File: config.mk
export PLATFORM = asap7
export DESIGN_NAME = controller_sequencer
export DESIGN_NICKNAME = d
export VERILOG_FILES = /design/src/rtl/sap_ctrl_pkg.sv /design/src/rtl/controller_sequencer_ring_counter.sv /design/src/rtl/controller_sequencer.sv
export SDC_FILE = /design/constraint.sdc
export NUM_CORES = 1
export LEC_CHECK = 0
export ABC_AREA = 1
export BUFFER_PORTS_ARGS = -buffer_cell BUFx2_ASAP7_75t_R
export CORE_ASPECT_RATIO = 1.4
export CORE_MARGIN = 0.75
export CORE_UTILIZATION = 29
export CORNER = BC
export CTS_CLUSTER_SIZE = 25
export DETAILED_ROUTE_END_ITERATION = 10
export SLEW_MARGIN = 10
export SYNTH_ARGS = -nofsm -noshare
export SYNTH_HDL_FRONTEND = slang
export SYNTH_SLANG_ARGS = --single-unit
File: constraint.sdc
# times in ps, capacitances in fF
create_clock -name clk -period 190 [get_ports clk]
set_input_delay 19 -clock clk [delete_from_list [all_inputs] [get_ports clk]]
set_output_delay 19 -clock clk [all_outputs]
set_load 5 [all_outputs]
File: src/rtl/sap_ctrl_pkg.sv
// sap_ctrl_pkg: opcodes, T-state indices and control-word layout for the SAP controller.
package sap_ctrl_pkg;
   localparam logic [3:0] OP_LDA = 4'h0;
   localparam logic [3:0] OP_ADD = 4'h1;
   localparam logic [3:0] OP_SUB = 4'h2;
   localparam logic [3:0] OP_JMP = 4'h3;
   localparam logic [3:0] OP_JC  = 4'h4;
   localparam logic [3:0] OP_JZ  = 4'h5;
   localparam logic [3:0] OP_OUT = 4'he;
   localparam logic [3:0] OP_HLT = 4'hf;
   localparam int T1 = 0;
   localparam int T2 = 1;
   localparam int T3 = 2;
   localparam int T4 = 3;
   localparam int T5 = 4;
   localparam int T6 = 5;
   localparam int CW_W  = 13;
   localparam int CW_CP = 12;
   localparam int CW_EP = 11;
   localparam int CW_LP = 10;
   localparam int CW_LM = 9;
   localparam int CW_CE = 8;
   localparam int CW_LI = 7;
   localparam int CW_EI = 6;
   localparam int CW_LA = 5;
   localparam int CW_EA = 4;
   localparam int CW_SU = 3;
   localparam int CW_EU = 2;
   localparam int CW_LB = 1;
   localparam int CW_LO = 0;
   typedef logic [CW_W-1:0] ctrl_word_t;
   function automatic ctrl_word_t cw_bit(input int pos);
      return ctrl_word_t'(1) << pos;
   endfunction
endpackage

File: src/rtl/controller_sequencer_ring_counter.sv
// ring_counter: one-hot T-state ring with async clear to T1 and a hold input.
module ring_counter #(
   parameter int NUM_T = 6
) (
   input  logic             clk,
   input  logic             clr,
   input  logic             hold,
   output logic [NUM_T-1:0] t_state
);
   always_ff @(posedge clk or posedge clr)
      if (clr) t_state <= {{(NUM_T-1){1'b0}}, 1'b1};
      else if (!hold) t_state <= {t_state[NUM_T-2:0], t_state[NUM_T-1]};
endmodule

File: src/rtl/controller_sequencer.sv
// controller_sequencer: SAP instruction sequencer, fetch in T1-T3 and opcode decode in T4-T6.
// Optional CSEQ_JUMP_EN macro adds JMP/JC/JZ decoding; otherwise those opcodes are NOPs.
module controller_sequencer
   import sap_ctrl_pkg::*;
#(
   parameter int NUM_T    = 6,
   parameter int OPCODE_W = 4
) (
   input  logic                clk,
   input  logic                clr,
   input  logic [OPCODE_W-1:0] opcode,
   input  logic                carry_flag,
   input  logic                zero_flag,
   output logic                cp,
   output logic                ep,
   output logic                lp,
   output logic                lm,
   output logic                ce,
   output logic                li,
   output logic                ei,
   output logic                la,
   output logic                ea,
   output logic                su,
   output logic                eu,
   output logic                lb,
   output logic                lo,
   output logic                hlt,
   output logic [NUM_T-1:0]    t_state
);
   ctrl_word_t cw, ctl;
   logic halted, hlt_now;
   assign hlt_now = t_state[T4] & (opcode == OP_HLT);
   ring_counter #(.NUM_T(NUM_T)) u_ring (
      .clk    (clk),
      .clr    (clr),
      .hold   (halted | hlt_now),
      .t_state(t_state)
   );
   always_ff @(posedge clk or posedge clr)
      if (clr) halted <= 1'b0;
      else if (hlt_now) halted <= 1'b1;
   always_comb begin
      cw = '0;
      if (t_state[T1]) cw = cw_bit(CW_EP) | cw_bit(CW_LM);
      else if (t_state[T2]) cw = cw_bit(CW_CP);
      else if (t_state[T3]) cw = cw_bit(CW_CE) | cw_bit(CW_LI);
      else if (t_state[T4])
         case (opcode)
            OP_LDA, OP_ADD, OP_SUB: cw = cw_bit(CW_EI) | cw_bit(CW_LM);
            OP_OUT: cw = cw_bit(CW_EA) | cw_bit(CW_LO);
`ifdef CSEQ_JUMP_EN
            OP_JMP: cw = cw_bit(CW_EI) | cw_bit(CW_LP);
            OP_JC:  cw = cw_bit(CW_EI) | (carry_flag ? cw_bit(CW_LP) : '0);
            OP_JZ:  cw = cw_bit(CW_EI) | (zero_flag ? cw_bit(CW_LP) : '0);
`endif
            default: cw = '0;
         endcase
      else if (t_state[T5])
         case (opcode)
            OP_LDA: cw = cw_bit(CW_CE) | cw_bit(CW_LA);
            OP_ADD, OP_SUB: cw = cw_bit(CW_CE) | cw_bit(CW_LB);
            default: cw = '0;
         endcase
      else if (t_state[T6])
         case (opcode)
            OP_ADD: cw = cw_bit(CW_EU) | cw_bit(CW_LA);
            OP_SUB: cw = cw_bit(CW_SU) | cw_bit(CW_EU) | cw_bit(CW_LA);
            default: cw = '0;
         endcase
   end
   // reset and halt both silence every control line; hlt itself is only masked by reset
   assign ctl = (clr || halted) ? '0 : cw;
   assign hlt = !clr & (halted | hlt_now);
   assign cp = ctl[CW_CP];
   assign ep = ctl[CW_EP];
   assign lm = ctl[CW_LM];
   assign ce = ctl[CW_CE];
   assign li = ctl[CW_LI];
   assign ei = ctl[CW_EI];
   assign la = ctl[CW_LA];
   assign ea = ctl[CW_EA];
   assign su = ctl[CW_SU];
   assign eu = ctl[CW_EU];
   assign lb = ctl[CW_LB];
   assign lo = ctl[CW_LO];
`ifdef CSEQ_JUMP_EN
   assign lp = ctl[CW_LP];
`else
   logic unused_jump;
   assign unused_jump = carry_flag ^ zero_flag ^ ctl[CW_LP];
   assign lp = 1'b0;
`endif
endmodule
### After elaboration in Yosys (flattened, before gate mapping)

Index checks and enable logic that the tools add are counted.

* reduce and logical (&&, ||, !) cells: 5
* multiplexer cells: 10
* shift operators: 0
* bitwise operators: 3
* equal/unequal tests: 4
* divide/modulo/power cells: 0
* add/subtract/negate cells: 0
* $lt $le $gt $ge: 0
* multipliers: 0

Operators by type and width (number)
* $mux W13: 6
* $pmux W10 S2: 1
* $pmux W9 S2: 1
* $pmux W6 S2: 1
* $eq A4 B4 Y1 const B: 2
* $mux W6: 1
* $eq A4 B1 Y1 const B: 1
* $eq A4 B2 Y1 const B: 1
* $logic_not A4 Y1: 1
* $reduce_or A3 Y1: 1
* $and A1 B1 Y1: 2
* $reduce_or A2 Y1: 1
* $logic_not A1 Y1: 1
* $logic_or A1 B1 Y1: 1
* $or A1 B1 Y1: 1

* output and inout bits: 20
* RAM bits: 0
* flip-flop bits (word level): 7
* logic and storage cells: 24
* memories kept: 0
* input bits: 8
* latch bits: 0
* ROM bits: 0

### Depth between registers and ports, before layout

Gate-level depths: netlist of run 1.

* depth in word-level cells: 9
* mapped depth: 7
* depth with buffers taken out: 6

### Hierarchy

A second synthesis of run 1 with hierarchy kept.

* cells, all modules: 86
* area total of the unflattened synthesis: 10.614 um2

Modules (own cells, without submodules)
* ring_counter: area an instance 5.526 um2, cells an instance 34, instances 1, sequential area each 2.274 um2
* controller_sequencer: area an instance 5.088 um2, cells an instance 52, instances 1, sequential area each 0.379 um2

### Worst setup path before layout of run 1

No wires, ideal clock.

* path kind: reg2out
* start point: register u_ring.t_state[2]
* end point: output port lo
* setup slack: 17.9 ps
* data required time: 171.0 ps
* arrival: 153.1 ps
* path buffers: 1
* cell stages (with the launch flop): 5
* path through: DFFASRHQNx1 -> INVx2 -> NOR3x2 -> AND3x1 -> BUFx2

* longest elaborated chain between the ends: 4

Ends and longest elaborated chain
* start: declaration: RTL line controller_sequencer_ring_counter.sv:8 `output logic [NUM_T-1:0] t_state`
* start signal: assignment: RTL line controller_sequencer_ring_counter.sv:11 `if (clr) t_state <= {{(NUM_T-1){1'b0}}, 1'b1};`
* start signal: assignment: RTL line controller_sequencer_ring_counter.sv:12 `else if (!hold) t_state <= {t_state[NUM_T-2:0], t_state[NUM_T-1]};`
* $mux W13: RTL line controller_sequencer.sv:46 `else if (t_state[T3]) cw = cw_bit(CW_CE) | cw_bit(CW_LI);`
* $mux W13: RTL line controller_sequencer.sv:45 `else if (t_state[T2]) cw = cw_bit(CW_CP);`
* $mux W13: RTL line controller_sequencer.sv:44 `if (t_state[T1]) cw = cw_bit(CW_EP) | cw_bit(CW_LM);`
* $mux W13: RTL line controller_sequencer.sv:72 `assign ctl = (clr || halted) ? '0 : cw;`
* end: declaration: RTL line controller_sequencer.sv:26 `output logic lo,`

Every way passes these cells.

### Worst setup path after layout of run 1

* start point: register u_ring.t_state[3]
* end point: output port la

* longest elaborated chain between the ends: 5

Ends and longest elaborated chain
* $mux W13: RTL line controller_sequencer.sv:47 `else if (t_state[T4])`
* $mux W13: RTL line controller_sequencer.sv:46
* $mux W13: RTL line controller_sequencer.sv:45
* $mux W13: RTL line controller_sequencer.sv:44
* $mux W13: RTL line controller_sequencer.sv:72
* end: declaration: RTL line controller_sequencer.sv:21 `output logic la,`

Every way passes these cells.

==> results of run 1 <==
-- layer usage --
layer | GRT usage (%) | vias to the layer above
M3 | 9.013 | 33
M1 | - | 308
M4 | 2.070 | 12
M7 | 0 | -
M2 | 8.381 | 374
M5 | 2.163 | 0
M6 | 0 | 0
-- sequential cells by signal, indices dropped and copies added, names as in the netlist --
name / count
halted: 1
u_ring.t_state: 6
-- Yosys cell counts --
| cell type | n | area share, % |
|---|---|---|
| NAND2x1 | 18 | 17 |
| OR2x2 | 1 | 0.94 |
| NOR3x1 | 2 | 3.4 |
| INVx4 | 1 | 0.94 |
| DFFASRHQNx1 | 7 | 28 |
| NAND2x2 | 3 | 4.7 |
| AND3x1 | 3 | 2.8 |
| TIELOx1 | 1 | 0.47 |
| INVx1 | 10 | 4.7 |
| OA21x2 | 1 | 1.1 |
| AOI21x1 | 3 | 3.8 |
| OAI21x1 | 6 | 7.5 |
| TIEHIx1 | 1 | 0.47 |
| INVx2 | 5 | 3.1 |
| NOR2x2 | 2 | 3.1 |
| NOR2x1 | 10 | 9.4 |
| AND4x1 | 1 | 1.1 |
| INVx3 | 1 | 0.78 |
| BUFx6f | 1 | 1.6 |
| NOR3x2 | 1 | 3.1 |
| BUFx2 | 2 | 1.6 |
-- cells by family after synthesis --
family          synth area share [%]
buf+inv                        12.68
compound gates                 12.36
flops                          28.48
simple gates                   45.54
other cells                   0.9390
-- per-stage QoR --
step | setup WS [ps] | std cells | power [W] | hold slack (ps)
2_1_floorplan | 17.85 | 86 | 0.0003775 | 14.31
3_3_place_gp | 21.11 | 156 | 0.0004284 | 30.95
3_5_place_dp | 19.75 | 156 | 0.0004301 | 30.96
4_1_cts | 4.811 | 167 | 0.0005199 | 7.980
5_1_grt | 0.1367 | 169 | 0.0005525 | 8.509
6_report | 6.941 | 169 | 0.0005304 | 8.332
-- path summary, 6_finish.rpt --
path	from	to	slack (ps)	cells past startpoint
hold reg to reg	u_ring.t_state[5]	u_ring.t_state[5]	48	3
hold / removal	clr	u_ring.t_state[5]	8	3
setup reg to reg	halted	u_ring.t_state[4]	49	4
max in group asynchronous	clr	u_ring.t_state[0]	156	3
min in group clk	opcode[0]	halted	38	5
setup / recovery	u_ring.t_state[3]	la	7	8
-- worst max-delay path: cells and delay by family (launching register included) --
family                 cells  cell delay (ps)
and+or+nand+nor            4               42
buffers and inverters      3               42
DFF                        1               42
AOI/OAI and AO/OA          1                9
-- cell usage in the layout (no fill, tap or decap), types with 5 or more instances in the layout --
cell,synthesis,routed
BUFx2,2,28
BUFx3,0,9
DFFASRHQNx1,7,7
INVx1,10,10
INVx2,5,5
NAND2x1,18,18
NOR2x1,10,10
OAI21x1,6,6
TIEHIx1,1,7
-- power groups by stage --
stage | registers [W] | clock network, W | logic (W)
after floorplan | 0.000129 | 0 | 0.000248
after global placement | 0.000143 | 0 | 0.000285
after detailed placement | 0.000144 | 0 | 0.000287
after CTS | 0.000118 | 0.0000492 | 0.000352
after global routing | 0.000120 | 0.0000527 | 0.000380
final | 0.000118 | 0.0000483 | 0.000364
-- cell type report --
cell class / instances / area, µm²
fill: 181 / 17.12
multi-input combinational: 51 / 5.395
sequential: 7 / 2.654
tie: 8 / 0.3499
inverter: 17 / 0.9040
timing repair buffer: 34 / 2.683
tap: 48 / 1.400
clock buffer: 4 / 0.2916
-- timing repair --
item | 4_1_cts | 5_1_grt
gates cloned | 0 | 0
hold buffers | 1 | 0
setup buffers | 6 | 2
endpoints found under the hold margin | 6 | 0
pin swaps | 0 | 2
resized for setup | 0 | 2
setup endpoints to repair | 8 | 1
==> impl_metrics.ini, run 1 <==
[pwr]
peakVddDrop_mv = 11.27
p_int_w = 0.0002594
p_clk_share_pct = 9.1
p_leak_nw = 6.931
netSwitchingFraction_pct = 51.09
power_density_nw_per_um2 = 38780
p_sw_w = 0.0002710
p_seq_share_pct = 22.2
power_frac_comb_pct = 68.7

[drt]
highest_layer = M5
m4WireLength_um = 15
drt_first_pass_iters = 2
wl_per_cell_um = 1.018
via_per_inst = 4.302
routed_wl_um = 172
drt_iter0_markers = 2
num_vias = 727
detail-route-antenna-nets = 0
drt_drc_violations_left = 0
m2Wirelength_um = 64
wl_m3_um = 83

[timing]
drv_slew = 0
rsz0062_at_grt = no
min_period_ps = 183.1
hold_viol = 0
fin_setup_tns_ps = 0
setup_viol = 0
max_freq_mhz = 5463
skew_ps = 1.257
max_slew_margin_pct = 81.87
period_share_pct = 96.35
worstMarginPinSlew_ps = 58.03

[cts]
cts_buffers = 3
clk_latency_ps = 27
htree_levels = 1
cts_buffer_depth = 2
ctsRootBufferMaster = BUFx2
path_clk_slew_ps = 11
cts_tree = done
cts_sinks = 7

[die]
die_area_um2 = 51.62
die_h_um = 8.206
core_um2 = 30.79
rows = 24
initial_utilization_pct = 30.26
pin_count = 28
die_w_um = 6.290

[logic_synthesis]
syn_avg_cell_area_um2 = 0.1165
synth_cells = 80
synth_cell_types = 21
synth_area_um2 = 9.317
synth_warnings = 1
ys_ff_latch = 7
ys_seq_area_share_pct = 28.48

[layout]
utilization_pct = 44.41
area_growth_pct = 46.79
n_antenna_cell = 0
final_cell_area_um2 = 13.68
layout-drive-gt1-share_pct = 43.80
nets = 130

[worst_setup_path]
path_class = reg -> out
path_max_fanout = 4
cpMostUsedCell = NAND2x1
required_ps = 171
crit_path_end_kind = output pin
crit_chain = BUFx6f -> INVx5 -> NOR2x2 -> NAND2x1 -> NOR2x1 -> NAND2x1 -> OAI21x1 -> BUFx3
critPathArrivalTime_ps = 164
cp_slowest_cell = DFFASRHQNx1
crit_path_start_kind = register
slowest_delay_ps = 42

[global_route]
grt_pass1_vias = 725
grt-ovfl-total = 0
grt_pass1_wl_um = 298
grt_max_degree = 10
grt_use_total_pct = 4.445

[placed_design]
io_buffer_count = 24
hpwl_um = 141.9
place_area_um2 = 12.52
finalWeightedCongestion = 0.4816

[run_status]
outcome = complete, no violations

[min_path]
worstHoldPathType = in -> async

[flow_run]
maxCapViolCount = 0
Power figures use the tool's default switching activity.
==> inputs of run 2 (changes only) <==
--- a/config.mk
+++ b/config.mk
@@ -7,12 +7,12 @@
 export LEC_CHECK = 0
 export ABC_AREA = 1
 export BUFFER_PORTS_ARGS = -buffer_cell BUFx2_ASAP7_75t_R
-export CORE_ASPECT_RATIO = 1.4
 export CORE_MARGIN = 0.75
-export CORE_UTILIZATION = 29
+export CORE_UTILIZATION = 49
 export CORNER = BC
 export CTS_CLUSTER_SIZE = 25
 export DETAILED_ROUTE_END_ITERATION = 10
+export PLACE_DENSITY = 0.8
 export SLEW_MARGIN = 10
 export SYNTH_ARGS = -nofsm -noshare
 export SYNTH_HDL_FRONTEND = slang
==> impl_metrics.ini, run 2 (synthesized netlist as in run 1, its figures left out) <==
[drt]
via_per_inst = 5.092
routed_wl_um = 188
drt_drc_violations_left = 0
m2Wirelength_um = 67
wl_per_cell_um = 1.237
m4WireLength_um = 13
drt_iter0_markers = 1
num_vias = 774
detail-route-antenna-nets = 0
wl_m3_um = 95
drt_first_pass_iters = 2

[pwr]
power_density_nw_per_um2 = 42320
p_leak_nw = 7.414
fin_total_pwr_w = 0.0005733
peakVddDrop_mv = 9.821

[worst_setup_path]
path_class = reg -> out
path_max_fanout = 3
critPathArrivalTime_ps = 165
required_ps = 171
crit_path_start_kind = register
crit_path_end_kind = output pin

[timing]
max_freq_mhz = 5438
setup_viol = 0
hold_viol = 0
setup_slack_ps = 6.123
fin_setup_tns_ps = 0
period_share_pct = 96.78
skew_ps = 2.172
rsz0062_at_grt = yes
max_slew_margin_pct = 88.75
worstMarginPinSlew_ps = 35.99
drv_slew = 0
min_period_ps = 183.9

[min_path]
worstHoldPathType = in -> async

[global_route]
grt_pass1_vias = 775
grt_use_total_pct = 6.898
grt_pass1_wl_um = 308
grt-ovfl-total = 0
grt_max_degree = 10

[die]
pin_count = 28
rows = 15
core_um2 = 17.50
initial_utilization_pct = 53.25
die_area_um2 = 34.34
die_w_um = 5.860
die_h_um = 5.860

[cts]
cts_buffer_depth = 2
path_clk_slew_ps = 13
cts_buffers = 3
cts_sinks = 7
htree_levels = 1
cts_tree = done
clk_latency_ps = 29
ctsRootBufferMaster = BUFx2

[placed_design]
dp_cells = 138
finalWeightedCongestion = 0.4983
hpwl_um = 140.8
place_ws_ps = 19.29
io_buffer_count = 24

[layout]
largest_reg_flops = 6
fill_cells = 103
max_flop_register = u_ring.t_state
area_growth_pct = 45.38
nets = 131
layoutNonFillerInstCount = 152
final_common_cell = BUFx2
n_antenna_cell = 0
layout-drive-gt1-share_pct = 45.08
reg_top3 = u_ring.t_state (6), halted (1)
mostFrequentLayoutCells = 25 x BUFx2, 17 x NAND2x1, 11 x BUFx3

[flow_run]
maxCapViolCount = 0

[run_status]
outcome = complete, no violations
run 2: cell count changes in the layout (fill, tap and decap cells not counted), sizes merged:
cell / previous run / this run
BUF: 38 / 39
run 2: final cells by class:
cell class	instances	area (µm²)	area share, %
sequential	7	2.654	19.59
tap	30	0.8748	6.459
timing repair buffer	35	2.858	21.10
clock buffer	4	0.4520	3.337
inverter	17	0.9040	6.674
multi-input combinational	51	5.453	40.26
tie	8	0.3499	2.583
run 2: per-stage QoR:
stage          hold WS (ps)  utilization (%)  instance area, µm²
2_1_floorplan         14.31                -               9.579
3_3_place_gp          30.99            68.58               12.00
3_5_place_dp          31.06            68.58               12.00
4_1_cts               7.309            75.50               13.21
5_1_grt               8.424            77.42               13.54
6_report              7.404            77.42               13.54
run 2: report_power, final:
part	internal [W]	switching, W	total (W)
combinational	0.000142	0.000232	0.000374
sequential	0.0000954	0.0000238	0.000119
clock	0.0000562	0.0000238	0.0000800
total	0.000293	0.000280	0.000573
run 2: metal layers:
layer  GRT usage (%)  up-vias  part of all wire (%)
M1                 -      310                     -
M2             13.10      407                    36
M3             14.86       41                    51
M4             2.242       16                   6.9
M5             3.372        0                   5.9
M6                 0        0                     0
M7                 0        -                     0
run 2: worst paths after layout:
check	start	end	slack, ps	cells past startpoint
min in group clk	opcode[3]	u_ring.t_state[0]	36	5
hold / removal	clr	u_ring.t_state[2]	7	3
hold reg to reg	u_ring.t_state[5]	u_ring.t_state[5]	48	3
setup / recovery	u_ring.t_state[3]	la	6	6
setup reg to reg	halted	u_ring.t_state[5]	37	6
max in group asynchronous	clr	u_ring.t_state[0]	159	3
run 2: worst max-delay path: stages (launching register included):
cell and delay [ps]:
DFFASRHQNx1 43, BUFx6f 16, BUFx6f 13, AND3x1 22, INVx1 12, OAI21x1 11
BUFx3 17
run 2: what timing repair did:
| action | CTS | global route |
|---|---|---|
| endpoints found under the hold margin | 7 | 0 |
| resized for setup | 4 | 1 |
| endpoints found under the setup margin | 8 | 5 |
| hold buffers | 1 | 0 |
| setup buffers | 6 | 3 |
| gates cloned | 0 | 0 |
| pin swaps | 3 | 2 |
==> inputs of run 3 (changes only) <==
--- a/config.mk
+++ b/config.mk
@@ -7,7 +7,7 @@
 export LEC_CHECK = 0
 export ABC_AREA = 1
 export BUFFER_PORTS_ARGS = -buffer_cell BUFx2_ASAP7_75t_R
-export CORE_MARGIN = 0.75
+export CORE_MARGIN = 1.5
 export CORE_UTILIZATION = 49
 export CORNER = BC
 export CTS_CLUSTER_SIZE = 25
==> constraint.sdc (replaced) <==
# times in ps, capacitances in fF
create_clock -name clk -period 170 [get_ports clk]
set_input_delay 17 -clock clk [delete_from_list [all_inputs] [get_ports clk]]
set_output_delay 17 -clock clk [all_outputs]
set_load 5 [all_outputs]
==> impl_metrics.ini, run 3 (synthesized netlist as in run 1, its figures left out) <==
[timing]
max_freq_mhz = 5611
period_share_pct = 104.8
hold_viol = 0
worstMarginPinSlew_ps = 36.38
skew_ps = 1.060
rsz0062_at_grt = yes
setup_slack_ps = -8.235
hold_ws_ps = 5.793
setup_viol = 4
min_period_ps = 178.2
max_slew_margin_pct = 88.63
drv_slew = 0

[global_route]
grt_use_total_pct = 4.699
grt_pass1_wl_um = 311
grt-ovfl-total = 0
grt_max_degree = 9
grt_pass1_vias = 735

[drt]
drt_first_pass_iters = 2
wl_per_cell_um = 1.260
num_vias = 744
drt_drc_violations_left = 0
detail-route-antenna-nets = 0
drt_iter0_markers = 19
via_per_inst = 4.831
routed_wl_um = 194

[cts]
path_clk_slew_ps = 11
cts_buffer_depth = 2
htree_levels = 1
cts_buffers = 3
cts_sinks = 7
cts_tree = done
clk_latency_ps = 27
ctsRootBufferMaster = BUFx2

[worst_setup_path]
path_max_fanout = 5
rr_worst_depth = 8
reg2reg_slack_ps = 9
cp_top_family = flip-flops
cp_slowest_cell = DFFASRHQNx1
path_class = reg -> out
crit_path_end_kind = output pin
crit_path_start_kind = register
path_buf_inv = 3
required_ps = 153
reg2reg_from = u_ring.t_state[3]
slowest_delay_ps = 42
critPathArrivalTime_ps = 161
cpMostUsedCell = NAND2x1
timing.rr.end = u_ring.t_state[2]
crit_chain = BUFx6f -> INVx4 -> NOR2x2 -> NAND2x1 -> NOR2x1 -> NAND2x1 -> OAI21x1 -> BUFx3

[layout]
mostFrequentLayoutCells = 19 x BUFx2, 19 x BUFx3, 18 x NAND2x1
layoutNonFillerInstCount = 154
largest_reg_flops = 6
n_antenna_cell = 0
area_growth_pct = 46.63
nets = 133
layout-drive-gt1-share_pct = 45.97
reg_top3 = u_ring.t_state (6), halted (1)
max_flop_register = u_ring.t_state

[flow_run]
maxCapViolCount = 0

[die]
die_h_um = 7.360
rows = 15
pin_count = 28
die_area_um2 = 54.17
die_w_um = 7.360
core_um2 = 17.50
initial_utilization_pct = 53.25

[pwr]
p_leak_nw = 7.670
peakVddDrop_mv = 11.68
power_density_nw_per_um2 = 44900

[placed_design]
io_buffer_count = 24
dp_cells = 145
finalWeightedCongestion = 0.5176
hpwl_um = 166.4

[run_status]
outcome = finished with violations
violations = setup timing

[min_path]
worstHoldPathType = in -> async
-- run 3: worst min-delay path, stage by stage --
cell	delay, ps
BUFx2	12
INVx2	7
BUFx3	18
-- run 3: metal layers --
layer,routed length [µm],part of all wire [%],GRT usage [%]
M6,0,0,0
M2,71,37,9.315
M5,9,4.6,1.881
M3,99,51,9.567
M7,0,0,0
M4,13,6.7,2.090
-- run 3: worst max-delay path by stage --
| stage | startpoint | to | slack, ps | cells past startpoint |
|---|---|---|---|---|
| floorplan | u_ring.t_state[2] | lo | 5 | 4 |
| global placement | u_ring.t_state[3] | la | 11 | 7 |
| detailed placement | u_ring.t_state[3] | la | 9 | 7 |
| CTS | u_ring.t_state[3] | la | -8 | 8 |
| global route | u_ring.t_state[3] | la | -14 | 8 |
| finish | u_ring.t_state[3] | la | -8 | 8 |
-- run 3: final cells by class --
type,instances,area (µm²)
Fill cell,106,3.835
Clock buffer,4,0.2916
Sequential cell,7,2.654
Tap cell,30,0.8748
Tie cell,8,0.3499
Timing Repair Buffer,37,3.193
Inverter,17,0.8894
Multi-Input combinational cell,51,5.409
-- run 3: report_power, final --
group          internal [W]  switching (W)  leakage, nW
clock             0.0000309      0.0000223        0.174
combinational      0.000166       0.000261         6.68
sequential         0.000107      0.0000257        0.815
-- run 3: per-stage QoR --
stage | total power, W | area (µm²) | setup slack [ps] | TNS (ps) | util [%]
floorplan | 0.0004219 | 9.594 | 5.468 | 0 | -
global placement | 0.0005179 | 12.63 | 11.27 | 0 | 72.17
detailed placement | 0.0005225 | 12.63 | 9.211 | 0 | 72.17
CTS | 0.0006055 | 13.40 | -8.164 | -16.75 | 76.58
global route | 0.0006347 | 13.66 | -14.21 | -50.59 | 78.08
finish | 0.0006135 | 13.66 | -8.235 | -18.47 | 78.08
-- run 3: what timing repair did --
| action | in CTS | in global routing |
|---|---|---|
| hold buffers | 0 | 0 |
| gates resized for setup | 5 | 8 |
| endpoints found under the hold margin | 0 | 0 |
| setup buffers | 4 | 1 |
| pin swaps | 4 | 1 |
| endpoints found under the setup margin | 7 | 9 |
